===== config.mk =====
export PLATFORM = ihp-sg13g2
export DESIGN_NAME = risc_ctrl_sequencer_flat
export DESIGN_NICKNAME = d
export VERILOG_FILES = /design/src/rtl/risc_ctrl_sequencer_if.sv /design/src/rtl/risc_ctrl_sequencer.sv /design/src/flat_wrapper.sv
export SDC_FILE = /design/constraint.sdc
export NUM_CORES = 1
export LEC_CHECK = 0
export BUFFER_PORTS_ARGS = -buffer_cell sg13g2_buf_2
export CORE_ASPECT_RATIO = 0.9
export CORE_MARGIN = 25
export CORE_UTILIZATION = 52
export CTS_CLUSTER_DIAMETER = 40
export DETAILED_ROUTE_END_ITERATION = 7
export PLACE_DENSITY = 0.87
export REMOVE_ABC_BUFFERS = 1
export SLEW_MARGIN = 40
export SYNTH_ARGS = -nofsm -noshare
export SYNTH_HDL_FRONTEND = slang
export SYNTH_SLANG_ARGS = --single-unit

===== constraint.sdc =====
create_clock -name Clock -period 2.05 [get_ports Clock]
set_input_delay 0.41 -clock Clock [delete_from_list [all_inputs] [get_ports Clock]]
set_output_delay 0.41 -clock Clock [all_outputs]
set_load 0.02 [all_outputs]

===== src/rtl/risc_ctrl_sequencer_if.sv =====
// Bus bundle between the control sequencer and the 32-bit RISC datapath.
// The datapath side drives the instruction and status inputs; the sequencer drives the strobes.
interface risc_ctrl_sequencer_if #(
  parameter int IR_W  = 32,
  parameter int ALU_W = 5
);
  logic [IR_W-1:0]  IR;
  logic             CON_FF;
  logic             MemReady;
  logic             Stop;
  logic [26:0]      Ctrl;
  logic [ALU_W-1:0] ALUCode;
  logic             Run;
  logic             Fault;
  logic [5:0]       State;

  modport master (
    output IR, CON_FF, MemReady, Stop,
    input  Ctrl, ALUCode, Run, Fault, State
  );

  modport slave (
    input  IR, CON_FF, MemReady, Stop,
    output Ctrl, ALUCode, Run, Fault, State
  );
endinterface


===== src/rtl/risc_ctrl_sequencer.sv =====
// Hardwired one-state-per-cycle control sequencer: fetch, opcode decode, execute,
// memory wait states with timeout fault, and Stop-to-halt at instruction boundaries.
module risc_ctrl_sequencer #(
  parameter int IR_W     = 32,
  parameter int OPC_W    = 5,
  parameter int ALU_W    = 5,
  parameter bit WAIT_EN  = 1'b1,
  parameter int MAX_WAIT = 15
) (
  input logic                  Clock,
  input logic                  Reset,
  risc_ctrl_sequencer_if.slave bus
);

  typedef enum logic [5:0] {
    S_RESET, S_T0, S_T1, S_T2, S_T3, S_T4, S_T5, S_T6, S_T7, S_HALT
  } state_t;

  typedef logic [OPC_W-1:0] opc_t;

  localparam opc_t OP_LD   = opc_t'(0);
  localparam opc_t OP_LDI  = opc_t'(1);
  localparam opc_t OP_ST   = opc_t'(2);
  localparam opc_t OP_ADD  = opc_t'(3);
  localparam opc_t OP_ROL  = opc_t'(11);
  localparam opc_t OP_ADDI = opc_t'(12);
  localparam opc_t OP_ANDI = opc_t'(13);
  localparam opc_t OP_ORI  = opc_t'(14);
  localparam opc_t OP_MUL  = opc_t'(15);
  localparam opc_t OP_DIV  = opc_t'(16);
  localparam opc_t OP_NEG  = opc_t'(17);
  localparam opc_t OP_NOT  = opc_t'(18);
  localparam opc_t OP_BR   = opc_t'(19);
  localparam opc_t OP_JR   = opc_t'(20);
  localparam opc_t OP_JAL  = opc_t'(21);
  localparam opc_t OP_IN   = opc_t'(22);
  localparam opc_t OP_OUT  = opc_t'(23);
  localparam opc_t OP_MFHI = opc_t'(24);
  localparam opc_t OP_MFLO = opc_t'(25);
  localparam opc_t OP_HALT = opc_t'(27);

  localparam logic [26:0] GRA  = 27'd1 << 0,  GRB   = 27'd1 << 1,  GRC   = 27'd1 << 2;
  localparam logic [26:0] RIN  = 27'd1 << 3,  ROUT  = 27'd1 << 4,  BAOUT = 27'd1 << 5;
  localparam logic [26:0] CONIN = 27'd1 << 6, HIIN  = 27'd1 << 7,  LOIN  = 27'd1 << 8;
  localparam logic [26:0] ZIN  = 27'd1 << 9,  PCIN  = 27'd1 << 10, MDRIN = 27'd1 << 11;
  localparam logic [26:0] MARIN = 27'd1 << 12, YIN  = 27'd1 << 13, OUTIN = 27'd1 << 14;
  localparam logic [26:0] IRIN = 27'd1 << 15, HIOUT = 27'd1 << 16, LOOUT = 27'd1 << 17;
  localparam logic [26:0] ZHI  = 27'd1 << 18, ZLO   = 27'd1 << 19, PCOUT = 27'd1 << 20;
  localparam logic [26:0] MDROUT = 27'd1 << 21, INOUT = 27'd1 << 22, COUT = 27'd1 << 23;
  localparam logic [26:0] READ = 27'd1 << 24, WRITE = 27'd1 << 25, CLEAR = 27'd1 << 26;

  localparam int CNT_W = $clog2(MAX_WAIT + 1);

  state_t           state_q, state_d, last_st;
  opc_t             opc_q, opc_d, ir_opc, opc_x;
  logic [CNT_W-1:0] cnt_q, cnt_d;
  logic             stop_q, stop_d, fault_q, fault_d, stop_seen, mem_state;
  logic             is_alu, is_imm, is_md, is_un;
  logic [26:0]      ctrl_c;
  logic [ALU_W-1:0] alu_c;
  logic             run_c;

  // IR is only reloaded at the end of T2, so it is valid live in T3; later states use the latched copy.
  assign ir_opc = bus.IR[IR_W-1 -: OPC_W];
  assign opc_x  = (state_q == S_T3) ? ir_opc : opc_q;

  assign is_alu = opc_x inside {[OP_ADD:OP_ROL]};
  assign is_imm = opc_x inside {[OP_ADDI:OP_ORI]};
  assign is_md  = (opc_x == OP_MUL) || (opc_x == OP_DIV);
  assign is_un  = (opc_x == OP_NEG) || (opc_x == OP_NOT);

  assign mem_state = (state_q == S_T1) || (state_q == S_T6 && opc_x == OP_LD) ||
                     (state_q == S_T7 && opc_x == OP_ST);

  always_comb begin
    if (is_alu || is_imm || opc_x == OP_LDI)          last_st = S_T5;
    else if (is_md || opc_x == OP_BR)                 last_st = S_T6;
    else if (opc_x == OP_LD || opc_x == OP_ST)        last_st = S_T7;
    else if (is_un || opc_x == OP_JAL)                last_st = S_T4;
    else                                              last_st = S_T3;
  end

  always_comb begin
    state_d   = state_q;
    opc_d     = (state_q == S_T3) ? ir_opc : opc_q;
    cnt_d     = '0;
    fault_d   = fault_q;
    stop_seen = stop_q | bus.Stop;
    stop_d    = stop_seen;
    unique case (state_q)
      S_RESET: begin
        state_d = S_T0;
        stop_d  = 1'b0;
      end
      S_HALT: stop_d = 1'b0;
      default: begin
        if (mem_state && WAIT_EN && !bus.MemReady) begin
          if (cnt_q == CNT_W'(MAX_WAIT - 1)) begin
            fault_d = 1'b1;
            state_d = S_HALT;
          end else begin
            cnt_d = cnt_q + 1'b1;
          end
        end else if (state_q == last_st) begin
          state_d = (stop_seen || (state_q == S_T3 && opc_x == OP_HALT)) ? S_HALT : S_T0;
          stop_d  = 1'b0;
        end else begin
          state_d = state_t'(state_q + 6'd1);
        end
      end
    endcase
  end

  always_ff @(posedge Clock or posedge Reset) begin
    if (Reset) begin
      state_q <= S_RESET;
      opc_q   <= '0;
      cnt_q   <= '0;
      stop_q  <= 1'b0;
      fault_q <= 1'b0;
    end else begin
      state_q <= state_d;
      opc_q   <= opc_d;
      cnt_q   <= cnt_d;
      stop_q  <= stop_d;
      fault_q <= fault_d;
    end
  end

  always_comb begin
    ctrl_c = '0;
    alu_c  = '0;
    run_c  = 1'b1;
    unique case (state_q)
      S_RESET: begin run_c = 1'b0; ctrl_c = CLEAR; end
      S_HALT:  run_c = 1'b0;
      S_T0:    begin ctrl_c = PCOUT | MARIN | ZIN; alu_c = '1; end
      S_T1:    ctrl_c = ZLO | PCIN | READ | MDRIN;
      S_T2:    ctrl_c = MDROUT | IRIN;
      default: begin
        if (is_alu || is_imm) begin
          if (state_q == S_T3) ctrl_c = GRB | ROUT | YIN;
          if (state_q == S_T4) begin
            ctrl_c = is_alu ? (GRC | ROUT | ZIN) : (COUT | ZIN);
            alu_c  = is_alu ? ALU_W'(opc_x) :
                     (opc_x == OP_ADDI) ? ALU_W'(3) : (opc_x == OP_ANDI) ? ALU_W'(5) : ALU_W'(6);
          end
          if (state_q == S_T5) ctrl_c = ZLO | GRA | RIN;
        end else if (is_md) begin
          if (state_q == S_T3) ctrl_c = GRA | ROUT | YIN;
          if (state_q == S_T4) begin ctrl_c = GRB | ROUT | ZIN; alu_c = ALU_W'(opc_x); end
          if (state_q == S_T5) ctrl_c = ZLO | LOIN;
          if (state_q == S_T6) ctrl_c = ZHI | HIIN;
        end else if (is_un) begin
          if (state_q == S_T3) begin ctrl_c = GRB | ROUT | ZIN; alu_c = ALU_W'(opc_x); end
          if (state_q == S_T4) ctrl_c = ZLO | GRA | RIN;
        end else if (opc_x == OP_LD || opc_x == OP_ST || opc_x == OP_LDI) begin
          if (state_q == S_T3) ctrl_c = GRB | BAOUT | YIN;
          if (state_q == S_T4) begin ctrl_c = COUT | ZIN; alu_c = ALU_W'(3); end
          if (state_q == S_T5) ctrl_c = (opc_x == OP_LDI) ? (ZLO | GRA | RIN) : (ZLO | MARIN);
          if (state_q == S_T6) ctrl_c = (opc_x == OP_LD) ? (READ | MDRIN) : (GRA | ROUT | MDRIN);
          if (state_q == S_T7) ctrl_c = (opc_x == OP_LD) ? (MDROUT | GRA | RIN) : (MDROUT | WRITE);
        end else if (opc_x == OP_BR) begin
          if (state_q == S_T3) ctrl_c = GRA | ROUT | CONIN;
          if (state_q == S_T4) ctrl_c = PCOUT | YIN;
          if (state_q == S_T5) begin ctrl_c = COUT | ZIN; alu_c = ALU_W'(3); end
          // The branch is taken on the condition as it stands during T6 itself.
          if (state_q == S_T6 && bus.CON_FF) ctrl_c = ZLO | PCIN;
        end else if (state_q == S_T3) begin
          unique case (opc_x)
            OP_JR:   ctrl_c = GRA | ROUT | PCIN;
            OP_JAL:  ctrl_c = PCOUT | GRB | RIN;
            OP_IN:   ctrl_c = INOUT | GRA | RIN;
            OP_OUT:  ctrl_c = GRA | ROUT | OUTIN;
            OP_MFHI: ctrl_c = HIOUT | GRA | RIN;
            OP_MFLO: ctrl_c = LOOUT | GRA | RIN;
            default: ctrl_c = '0;
          endcase
        end else if (opc_x == OP_JAL && state_q == S_T4) begin
          ctrl_c = GRA | ROUT | PCIN;
        end
      end
    endcase
  end

  // Reset blanks every strobe at once rather than waiting for the next edge.
  assign bus.Ctrl    = Reset ? '0 : ctrl_c;
  assign bus.ALUCode = Reset ? '0 : alu_c;
  assign bus.Run     = Reset ? 1'b0 : run_c;
  assign bus.Fault   = fault_q;
  assign bus.State   = state_q;

endmodule


===== src/flat_wrapper.sv =====
// flat-port wrapper written by rule: the top's interface ports become plain ports
module risc_ctrl_sequencer_flat 
#(
  parameter int IR_W     = 32,
  parameter int OPC_W    = 5,
  parameter int ALU_W    = 5,
  parameter bit WAIT_EN  = 1'b1,
  parameter int MAX_WAIT = 15
)
  (Clock, Reset, bus_IR, bus_CON_FF, bus_MemReady, bus_Stop, bus_Ctrl, bus_ALUCode, bus_Run, bus_Fault, bus_State);
  risc_ctrl_sequencer_if #(.IR_W(IR_W), .ALU_W(ALU_W)) bus_i ();
  input logic Clock;
  input logic Reset;
  input wire logic [$bits(bus_i.IR)-1:0] bus_IR;
  input wire logic [$bits(bus_i.CON_FF)-1:0] bus_CON_FF;
  input wire logic [$bits(bus_i.MemReady)-1:0] bus_MemReady;
  input wire logic [$bits(bus_i.Stop)-1:0] bus_Stop;
  output wire logic [$bits(bus_i.Ctrl)-1:0] bus_Ctrl;
  output wire logic [$bits(bus_i.ALUCode)-1:0] bus_ALUCode;
  output wire logic [$bits(bus_i.Run)-1:0] bus_Run;
  output wire logic [$bits(bus_i.Fault)-1:0] bus_Fault;
  output wire logic [$bits(bus_i.State)-1:0] bus_State;
  assign bus_i.IR = bus_IR;
  assign bus_i.CON_FF = bus_CON_FF;
  assign bus_i.MemReady = bus_MemReady;
  assign bus_i.Stop = bus_Stop;
  assign bus_Ctrl = bus_i.Ctrl;
  assign bus_ALUCode = bus_i.ALUCode;
  assign bus_Run = bus_i.Run;
  assign bus_Fault = bus_i.Fault;
  assign bus_State = bus_i.State;
  risc_ctrl_sequencer #(.IR_W(IR_W), .OPC_W(OPC_W), .ALU_W(ALU_W), .WAIT_EN(WAIT_EN), .MAX_WAIT(MAX_WAIT)) u_core (.Clock(Clock), .Reset(Reset), .bus(bus_i));
endmodule

**Yosys cells after proc, flatten, opt, wreduce, memory -nomap -nowiden**

Index checks and enable logic that the tools add are counted.

- Flip-flop bits (word level): 17
- Output and inout bits: 40
- Word-level logic and storage cells: 133

- $add $sub $neg: 2
- $lt $le $gt $ge: 4
- Equal/unequal tests: 28
- Multiplexer cells: 65
- Bitwise operators: 3
- Reduce and logical (&&, ||, !) cells: 26

Operators with widths:

| kind | count |
|---|---|
| $mux W27 | 12 |
| $pmux W23 S6 | 1 |
| $pmux W27 S5 | 1 |
| $mux W24 | 4 |
| $mux W20 | 3 |
| $mux W5 | 12 |
| $mux W14 | 4 |
| $eq A5 B5 Y1 const B | 11 |
| $mux W6 | 6 |
| $mux W26 | 1 |
| $mux W25 | 1 |
| $eq A6 B3 Y1 const B | 4 |
| $mux W21 | 1 |
| $mux W4 | 4 |
| $eq A5 B4 Y1 const B | 3 |
| $mux W13 | 1 |
| $eq A6 B2 Y1 const B | 2 |
| $eq A6 B4 Y1 const B | 2 |
| $pmux W6 S2 | 1 |
| $logic_or A1 B1 Y1 | 11 |
| $mux W11 | 1 |
| $le A5 B4 Y1 const B | 2 |
| $mux W10 | 1 |
| $pmux W5 S2 | 1 |
| other kinds (23) | 38 |

**Depth between registers and ports, before layout**

Gate-level depths: netlist (run 1).

- Word-level depth: 13
- Mapped depth: 11

**Least setup slack after synthesis (run 1)**

No wires, ideal clock.

- Kind: reg2out
- From: reg u_core.state_q[2], in the netlist u_core.bus.State[2]
- To: out bus_Ctrl[0]
- Arrival time: 1.390 ns
- Setup slack: 0.250 ns
- Cell stages (with the launch flop): 10
- Cell sequence: dfrbpq_1 nor2b_2 nand3_1 buf_4 buf_4 mux2_1 mux2_1 a22oi_1 and4_1 a21oi_1

- Cells in the longest elaborated chain, start to end: 13
- Elaborated cells between the ends (all ways): 66

Ends and longest elaborated chain:

| what | line | RTL |
|---|---|---|
| start, declared | risc_ctrl_sequencer.sv:54 | `state_t state_q, state_d, last_st;` |
| start signal, assigned | risc_ctrl_sequencer.sv:122 | `state_q <= state_d;` |
| $eq A6 B3 Y1 | -- |  |
| $mux W5 | risc_ctrl_sequencer.sv:65 | `assign opc_x = (state_q == S_T3) ? ir_opc : opc_q;` |
| $eq A5 B1 Y1 / $eq A5 B5 Y1 (equally long branches) | -- |  |
| $mux W13 / $logic_and A1 B1 Y1 (equally long branches) | risc_ctrl_sequencer.sv:160, risc_ctrl_sequencer.sv:179 |  |
| $mux W27 / $mux W11 (equally long branches) | risc_ctrl_sequencer.sv:160, risc_ctrl_sequencer.sv:179 |  |
| $mux W27 (on tied branches) | risc_ctrl_sequencer.sv:161, risc_ctrl_sequencer.sv:169 |  |
| $mux W27 (on tied branches) | risc_ctrl_sequencer.sv:162, risc_ctrl_sequencer.sv:163 |  |
| $mux W27 | risc_ctrl_sequencer.sv:157 | `end else if (opc_x == OP_LD \|\| opc_x == OP_ST \|\| opc_x == OP_LDI) begin` |
| $mux W27 | risc_ctrl_sequencer.sv:154 | `end else if (is_un) begin` |
| $mux W27 | risc_ctrl_sequencer.sv:149 | `end else if (is_md) begin` |
| $mux W27 | risc_ctrl_sequencer.sv:141 | `if (is_alu \|\| is_imm) begin` |
| $pmux W27 S5 * | risc_ctrl_sequencer.sv:134 | `unique case (state_q)` |
| $mux W27 * | risc_ctrl_sequencer.sv:187 | `assign bus.Ctrl = Reset ? '0 : ctrl_c;` |
| end, declared | flat_wrapper.sv:18 | `output wire logic [$bits(bus_i.Ctrl)-1:0] bus_Ctrl;` |

Every way passes the cells marked *; elsewhere a longest branch is shown, timed or not.

**Worst setup path after layout (run 1)**

Same ends and word-level chain as after synthesis.

==> impl_metrics.json, run 1 <==
{
  "status": "complete, but fails checks",
  "violations": "negative setup slack",
  "numCtsBuffers": 5,
  "cts_root_buf": "buf_4",
  "syn_avg_cell_area_um2": 11.9,
  "synth_xor_area_frac": 0.0367,
  "min_path_type": "register to register",
  "final_cell_mix": "buf_2 (51), buf_1 (40), nor2_1 (38)",
  "totalPowerFinal_uw": 2010,
  "nNetsFinal": 420,
  "rows": 20,
  "gp_congestion": 0.540,
  "start_util": 0.546,
  "dr.pass1.iters": 5,
  "synth-seq-cells": 17,
  "yosys.area_share.simple": 0.409,
  "die_y_um": 129,
  "cts.clk_slew.worst_paths_ns": 0.04,
  "synth_compound_area_frac": 0.200,
  "insertion_delay_ns": 0.19,
  "clockBufferDepth": 2,
  "wirelength_metal2_um": 4820,
  "r2r_slack_ns": 0.27,
  "reg2regPathDepth": 9,
  "drcViolationCount": 0,
  "ant_nets": 0,
  "dp_hpwl_um": 8040,
  "tapCellCount": 0,
  "fill_cells": 356,
  "max_freq_mhz": 475,
  "max_slew_margin": 0.856,
  "cts_tree": "built",
  "criticalPathCategory": "register to output pin",
  "power.density_mw_per_mm2": 467,
  "p_leak_uw": 0.159,
  "register_area_um2": 838,
  "die_area_mm2": 0.0176,
  "ys_warn_count": 1,
  "worstSetupStartpointType": "register",
  "fin_tns_setup_ns": -0.105,
  "first_iter_violations": 168,
  "yosysUniqueCellTypes": 33,
  "setup_viol": 2,
  "synth_comb_area_leader": "simple AND/OR/NAND/NOR gates",
  "grt_first_pass_wirelength_um": 15000,
  "synthFlopType": "dfrbpq_1",
  "hold_end": "u_core.bus.Fault",
  "synth_cells": 300,
  "antenna_found_initial": 0,
  "antenna_cells": 0,
  "port_buffers": 49,
  "period_minus_slack_ns": 2.11,
  "die_w_um": 137,
  "area_delta_synth_final_pct": 20.6,
  "end_kind": "output pin",
  "reg2reg_from": "u_core.bus.State[2]",
  "hold_path_startpoint": "u_core.bus.Fault",
  "globalRouteTotalUtil": 0.0733,
  "peakVddDrop_mv": 4.88,
  "hold_viol": 0,
  "finClkSkew_ns": 0.00715,
  "final_common_cell": "buf_2",
  "wire_per_inst_um": 26.4,
  "drv_cap": 0,
  "r2r_end": "u_core.bus.State[2]",
  "cts_num_sinks": 17,
  "critPathMaxFanout": 8,
  "drv_fanout": 0,
  "hold_depth": 1,
  "cp.arrival_ns": 1.70,
  "multi_input_area_mm2": 0.00252,
  "fp.coreArea_mm2": 0.00653,
  "grt-ovfl-total": 0,
  "io_pins": 77,
  "crit_start": "u_core.bus.State[2]",
  "wl_metal3_um": 4670,
  "wl_um": 10100,
  "slew_violations": 0,
  "grt_pass1_vias": 2381,
  "grt_max_degree": 9,
  "wl_metal4_um": 638,
  "routed.top_layer": "Metal5",
  "dp_slack_ns": 0.124,
  "synthesis.area_mm2": 0.00356,
  "rsz0062_at_grt": "true",
  "num_vias": 2592,
  "crit_required_ns": 1.64,
  "tightestPinTransition_ns": 0.360,
  "seq_area_frac_synth": 0.234,
  "synth_mux_area_frac": 0.0509,
  "avgViaCountPerCell": 6.75,
  "htreeDepth": 2,
  "layout-drive-gt1-share": 0.203,
  "finalCritPeriodShare": 1.03,
  "timing.final.ws_setup_ns": -0.0570
}
## worst max-delay path by stage
stage,end,slack (ns),depth (start not counted)
floorplan,bus_Ctrl[0],-0.19,7
global placement,bus_ALUCode[2],0.16,9
detailed placement,bus_Ctrl[0],0.12,8
CTS,bus_Ctrl[0],0.005,9
global route,bus_Ctrl[0],-0.13,9
finish,bus_Ctrl[0],-0.06,9
## logic make-up (layout without fill, tap and decap cells)
group,Yosys count,after routing
flip-flops,17,17
XOR/XNOR,9,9
multiplexers,10,10
AO/OA/AOI/OAI,73,73
buffers and inverters,30,114
AND/OR/NAND/NOR,161,161
## registers in the layout, summed over array words and instances, names as in the netlist
signal and cells:
u_core.stop_q 1, u_core.bus.State 6, u_core.cnt_q 4, u_core.opc_q 5
u_core.bus.Fault 1
## repair_timing
action                                  CTS  global route
gates resized for setup                   4            11
setup buffers                             2            10
gates cloned                              0             0
endpoints found under the setup margin    7            13
hold buffers                              0             0
pin swaps                                 2             4
## synth_stat cells, types with 4 or more instances
master	n	area share
and3_1	4	0.014
nor2b_1	6	0.015
buf_1	8	0.016
nand2b_1	10	0.025
dfrbpq_1	17	0.23
or3_1	4	0.014
inv_1	14	0.021
nor4_1	9	0.027
o21ai_1	21	0.053
a21oi_1	38	0.097
nand3_1	13	0.033
a22oi_1	6	0.018
buf_4	5	0.020
mux2_1	10	0.051
and2_1	4	0.010
and4_1	4	0.016
nor3_1	18	0.046
or2_1	12	0.031
xnor2_1	6	0.024
nand2_1	24	0.049
a221oi_1	5	0.020
nor2_1	40	0.081
## routing by layer
metal | vias to the layer above | global-route usage
Metal2 | 1194 | 0.179
Metal4 | 2 | 0.00107
Metal1 | 1239 | -
Metal5 | - | 0
Metal3 | 157 | 0.121
## through the flow
step,utilization,std cells,instance area [um^2],hold slack (ns)
2_1_floorplan,-,284,3390,0.298
3_3_place_gp,0.624,364,4080,0.284
3_5_place_dp,0.624,364,4080,0.282
4_1_cts,0.642,374,4190,0.298
5_1_grt,0.658,384,4300,0.322
6_report,0.658,384,4300,0.294
## where the power goes
part / total (uW) / switching [uW] / internal (uW)
clock network: 174 / 79.7 / 93.9
logic: 1120 / 703 / 417
registers: 713 / 97.7 / 615
total: 2010 / 881 / 1130
## cell type report
cell class                 instances  share of cell area
clock buffer                       5              0.0169
inverter                          14              0.0177
sequential                        17               0.195
multi-input combinational        253               0.586
timing repair buffer              92               0.181
clock inverter                     3             0.00380
## critical path: stages, from the launching register on
cell and delay [ns]:
dfrbpq_2 0.20, nor2b_2 0.13, nand3_1 0.16, buf_8 0.13
mux2_1 0.14, mux2_2 0.21, a22oi_1 0.14, and4_1 0.21
a21oi_1 0.07, buf_2 0.11
(Power assumes the default switching activity.)
==> run 2, diff against run 1 <==
--- a/config.mk
+++ b/config.mk
@@ -10,9 +10,12 @@
 export CORE_MARGIN = 25
 export CORE_UTILIZATION = 52
 export CTS_CLUSTER_DIAMETER = 40
+export CTS_CLUSTER_SIZE = 6
 export DETAILED_ROUTE_END_ITERATION = 7
+export MAX_ROUTING_LAYER = Metal4
 export PLACE_DENSITY = 0.87
 export REMOVE_ABC_BUFFERS = 1
+export SETUP_SLACK_MARGIN = 0.02
 export SLEW_MARGIN = 40
 export SYNTH_ARGS = -nofsm -noshare
 export SYNTH_HDL_FRONTEND = slang
==> impl_metrics.json, run 2 (synthesis results as in run 1) <==
{
  "final_common_cell": "buf_2",
  "drv_fanout": 0,
  "fp.coreArea_mm2": 0.00653,
  "sw_frac_of_total": 0.436,
  "p_sw_uw": 872,
  "routed.top_layer": "Metal4",
  "antenna_found_initial": 0,
  "grt-ovfl-total": 0,
  "r2r_slack_ns": 0.28,
  "clockBufferDepth": 2,
  "grt_max_degree": 9,
  "gp_congestion": 0.671,
  "cts_root_buf": "buf_4",
  "multi_input_area_mm2": 0.00253,
  "globalRouteTotalUtil": 0.103,
  "die_y_um": 129,
  "crit_required_ns": 1.64,
  "num_vias": 2590,
  "grt_pass1_vias": 2409,
  "io_pins": 77,
  "finalCritPeriodShare": 0.988,
  "tightestPinTransition_ns": 0.350,
  "crit_buf_inv": 2,
  "nNetsFinal": 419,
  "status": "finished, final reports clean",
  "largest_reg_flops": 6,
  "dr.pass1.iters": 4,
  "layout-drive-gt1-share": 0.217,
  "p_int_uw": 1130,
  "clkPwrFrac": 0.087,
  "critPathMaxStageDelay_ns": 0.22,
  "numCtsBuffers": 5,
  "wirelength_metal2_um": 4620,
  "reg2reg_from": "u_core.bus.State[0]",
  "criticalPathCategory": "register to output pin",
  "wl_metal4_um": 698,
  "dp_hpwl_um": 8040,
  "r2r_end": "u_core.bus.State[2]",
  "die_area_mm2": 0.0176,
  "hold_viol": 0,
  "end_kind": "output pin",
  "wl_um": 10000,
  "ant_nets": 0,
  "cts_num_sinks": 17,
  "cpMaxStageDelayCell": "dfrbpq_2",
  "slew_violations": 0,
  "area_delta_synth_final_pct": 20.9,
  "peakVddDrop_mv": 4.02,
  "rsz0062_at_grt": "true",
  "wl_metal3_um": 4690,
  "p_leak_uw": 0.158,
  "first_iter_violations": 161,
  "drv_cap": 0,
  "hold_path_startpoint": "u_core.bus.Fault",
  "antenna_cells": 0,
  "die_w_um": 137,
  "min_path_type": "register to register",
  "ctsHoldBuffers": 0,
  "finClkSkew_ns": 0.00650,
  "final_util": 0.660,
  "max_freq_mhz": 494,
  "cp.arrival_ns": 1.61,
  "start_util": 0.546,
  "worstSetupStartpointType": "register",
  "wire_per_inst_um": 26.1,
  "cp_cell_sequence": "nor2_2, nand3_1, buf_8, mux2_1, mux2_2, a22oi_1, and4_1, a21oi_1, buf_2",
  "sequentialPowerShare": 0.356,
  "fill_cells": 356,
  "hold_end": "u_core.bus.Fault",
  "port_buffers": 49,
  "period_minus_slack_ns": 2.02,
  "hold_depth": 1,
  "rows": 20,
  "avgViaCountPerCell": 6.76,
  "fin_tns_setup_ns": 0,
  "register_area_um2": 838,
  "cts.clk_slew.worst_paths_ns": 0.04,
  "max_slew_margin": 0.860,
  "critPathMaxFanout": 7,
  "grt_first_pass_wirelength_um": 15100,
  "combPwrFrac": 0.557,
  "cts_tree": "built",
  "setup_viol": 0,
  "path_delay_family": "simple AND/OR/NAND/NOR gates",
  "final_cell_mix": "buf_2 (53), nor2_1 (38), buf_1 (37)",
  "htreeDepth": 2,
  "tapCellCount": 0,
  "insertion_delay_ns": 0.19,
  "power.density_mw_per_mm2": 464,
  "reg2regPathDepth": 8,
  "drcViolationCount": 0
}
[run 2: cell count changes in the layout (fill, tap and decap cells not counted), sizes merged]
cell	change
buf	-1
[run 2: per-layer routing]
metal   global-route usage  up-vias
Metal1                   -     1236
Metal2               0.180     1188
Metal3               0.122      166
Metal4                   0        0
Metal5                   -        -
[run 2: cell type report]
type                       instances  share of cell area
multi-input combinational        253               0.588
sequential                        17               0.195
timing repair buffer              91               0.179
inverter                          14              0.0177
clock buffer                       5              0.0168
clock inverter                     3             0.00379
[run 2: worst max-delay path by stage]
stage,from,end,slack [ns],cells after the start
floorplan,u_core.bus.State[2],bus_Ctrl[0],-0.19,7
global placement,u_core.bus.State[2],bus_ALUCode[2],0.16,9
detailed placement,bus_IR[28],bus_Ctrl[0],0.12,8
CTS,u_core.bus.State[2],bus_Ctrl[0],0.02,9
global route,u_core.bus.State[4],bus_Ctrl[0],-0.06,9
finish,u_core.bus.State[4],bus_Ctrl[0],0.03,9
[run 2: stage by stage]
stage	hold slack [ns]	total power [uW]	instances	worst slack, ns	instance area, um^2
floorplan	0.298	1380	284	-0.187	3390
global route	0.322	2120	383	-0.0551	4310
global placement	0.284	1700	364	0.159	4080
CTS	0.298	1930	376	0.0209	4210
detailed placement	0.282	1730	364	0.124	4080
finish	0.295	2000	383	0.0253	4310
[run 2: power by group through the flow]
stage	clock (uW)	combinational [uW]	sequential [uW]
6_report	173	1120	712
5_1_grt	193	1210	725
4_1_cts	178	1040	712
3_5_place_dp	0	1020	711
3_3_place_gp	0	996	705
2_1_floorplan	0	610	767
[run 2: what timing repair did]
| item | CTS | global route |
|---|---|---|
| gates resized for setup | 6 | 14 |
| hold endpoints to repair | 0 | 0 |
| pin swaps | 3 | 7 |
| setup endpoints to repair | 8 | 14 |
| setup buffers | 4 | 8 |
==> run 3, diff against run 2 <==
--- a/config.mk
+++ b/config.mk
@@ -9,6 +9,7 @@
 export CORE_ASPECT_RATIO = 0.9
 export CORE_MARGIN = 25
 export CORE_UTILIZATION = 52
+export CTS_BUF_LIST = sg13g2_buf_2
 export CTS_CLUSTER_DIAMETER = 40
 export CTS_CLUSTER_SIZE = 6
 export DETAILED_ROUTE_END_ITERATION = 7
==> impl_metrics.json, run 3 (synthesis results as in run 1) <==
{
  "status": "complete, but fails checks",
  "violations": "negative setup slack",
  "max_freq_mhz": 487,
  "cts_tree": "built",
  "grt_max_degree": 9,
  "rsz0062_at_grt": "true",
  "wire_per_inst_um": 26.6,
  "num_vias": 2580,
  "drv_fanout": 0,
  "p_int_uw": 1090,
  "globalRouteTotalUtil": 0.104,
  "crit_required_ns": 1.64,
  "layout-drive-gt1-share": 0.219,
  "max_slew_margin": 0.860,
  "nNetsFinal": 420,
  "sw_frac_of_total": 0.449,
  "ctsHoldBuffers": 0,
  "drcViolationCount": 0,
  "setup_viol": 1,
  "cts_num_sinks": 17,
  "fp.coreArea_mm2": 0.00653,
  "dp_cells": 364,
  "p_leak_uw": 0.158,
  "antenna_cells": 0,
  "multi_input_area_mm2": 0.00253,
  "register_area_um2": 840,
  "clkPwrFrac": 0.066,
  "dp_hpwl_um": 8040,
  "cts_root_buf": "buf_2",
  "grt_first_pass_wirelength_um": 15200,
  "antenna_found_initial": 0,
  "ant_nets": 0,
  "criticalPathCategory": "register to output pin",
  "finalCritPeriodShare": 1.00,
  "area_delta_synth_final_pct": 20.3,
  "combPwrFrac": 0.576,
  "cp.arrival_ns": 1.64,
  "sequentialPowerShare": 0.357,
  "wl_metal3_um": 4740,
  "final_cell_mix": "buf_2 (58), nor2_1 (38), buf_1 (38)",
  "avgViaCountPerCell": 6.72,
  "critPathMaxFanout": 8,
  "fin_cells": 384,
  "cts.clk_slew.worst_paths_ns": 0.06,
  "worstSetupStartpointType": "register",
  "peakVddDrop_mv": 4.07,
  "port_buffers": 49,
  "final_common_cell": "buf_2",
  "drv_cap": 0,
  "wl_um": 10200,
  "min_path_type": "register to register",
  "gp_congestion": 0.671,
  "start_util": 0.546,
  "dp_slack_ns": 0.124,
  "die_w_um": 137,
  "numCtsBuffers": 5,
  "clockBufferDepth": 2,
  "p_sw_uw": 886,
  "die_area_mm2": 0.0176,
  "first_iter_violations": 160,
  "tapCellCount": 0,
  "timing.final.ws_setup_ns": -0.00412,
  "power.density_mw_per_mm2": 460,
  "tightestPinTransition_ns": 0.350,
  "die_y_um": 129,
  "grt_pass1_vias": 2426,
  "largest_reg_flops": 6,
  "finClkSkew_ns": 0.0117,
  "htreeDepth": 2,
  "grt-ovfl-total": 0,
  "fill_cells": 363,
  "end_kind": "output pin",
  "slew_violations": 0,
  "insertion_delay_ns": 0.19,
  "period_minus_slack_ns": 2.05,
  "dr.pass1.iters": 4,
  "io_pins": 77,
  "wirelength_metal2_um": 4890,
  "rows": 20,
  "hold_viol": 0,
  "wl_metal4_um": 604
}
-- run 3: metal layers --
metal   share of wire  GRT usage  vias up
Metal3           0.46      0.123      145
Metal2           0.48      0.183     1194
Metal5              0          -        -
Metal4          0.059          0        0
Metal1              -          -     1241
-- run 3: power by group through the flow --
stage          Clock, uW  Combinational [uW]  Sequential (uW)
6_report             131                1140              706
5_1_grt              148                1230              716
4_1_cts              134                1060              699
3_5_place_dp           0                1020              711
3_3_place_gp           0                 996              705
2_1_floorplan          0                 610              767
-- run 3: cell type report --
class	count	share of cell area
Multi-Input combinational cell	253	0.590
Timing Repair Buffer	92	0.182
Sequential cell	17	0.196
Clock buffer	5	0.0106
Inverter	14	0.0178
Clock inverter	3	0.00381
-- run 3: metrics by stage --
step	util	TNS [ns]	hold slack (ns)	power, uW	cell area (um^2)
detailed placement	0.624	0	0.282	1730	4080
finish	0.656	-0.00412	0.298	1970	4290
global route	0.656	-0.205	0.328	2090	4290
CTS	0.644	0	0.303	1900	4210
global placement	0.624	0	0.284	1700	4080
floorplan	-	-1.44	0.298	1380	3390
-- run 3: path summary, 6_finish.rpt --
path                       slack [ns]                 from                  end  cells past startpoint
setup / recovery               -0.004  u_core.bus.State[5]          bus_Ctrl[0]                      9
hold / removal                   0.30     u_core.bus.Fault     u_core.bus.Fault                      1
setup reg to reg                 0.27  u_core.bus.State[0]  u_core.bus.State[2]                      8
hold reg to reg                  0.30     u_core.bus.Fault     u_core.bus.Fault                      1
max in group asynchronous        0.94                Reset  u_core.bus.State[2]                      4
min in group asynchronous        0.63                Reset      u_core.opc_q[1]                      2
-- run 3: repair_timing --
| item | CTS | global route |
|---|---|---|
| setup endpoints to repair | 9 | 15 |
| setup buffers | 7 | 5 |
| resized for setup | 6 | 15 |
| pin swaps | 3 | 5 |
-- run 3: critical path: stages, from the launching register on --
cell and delay, ns:
dfrbpq_2 0.22, nor2_2 0.10, nand3_1 0.14, buf_8 0.13
mux2_1 0.14, mux2_2 0.20, a22oi_1 0.13, and4_1 0.20
a21oi_1 0.07, buf_2 0.11
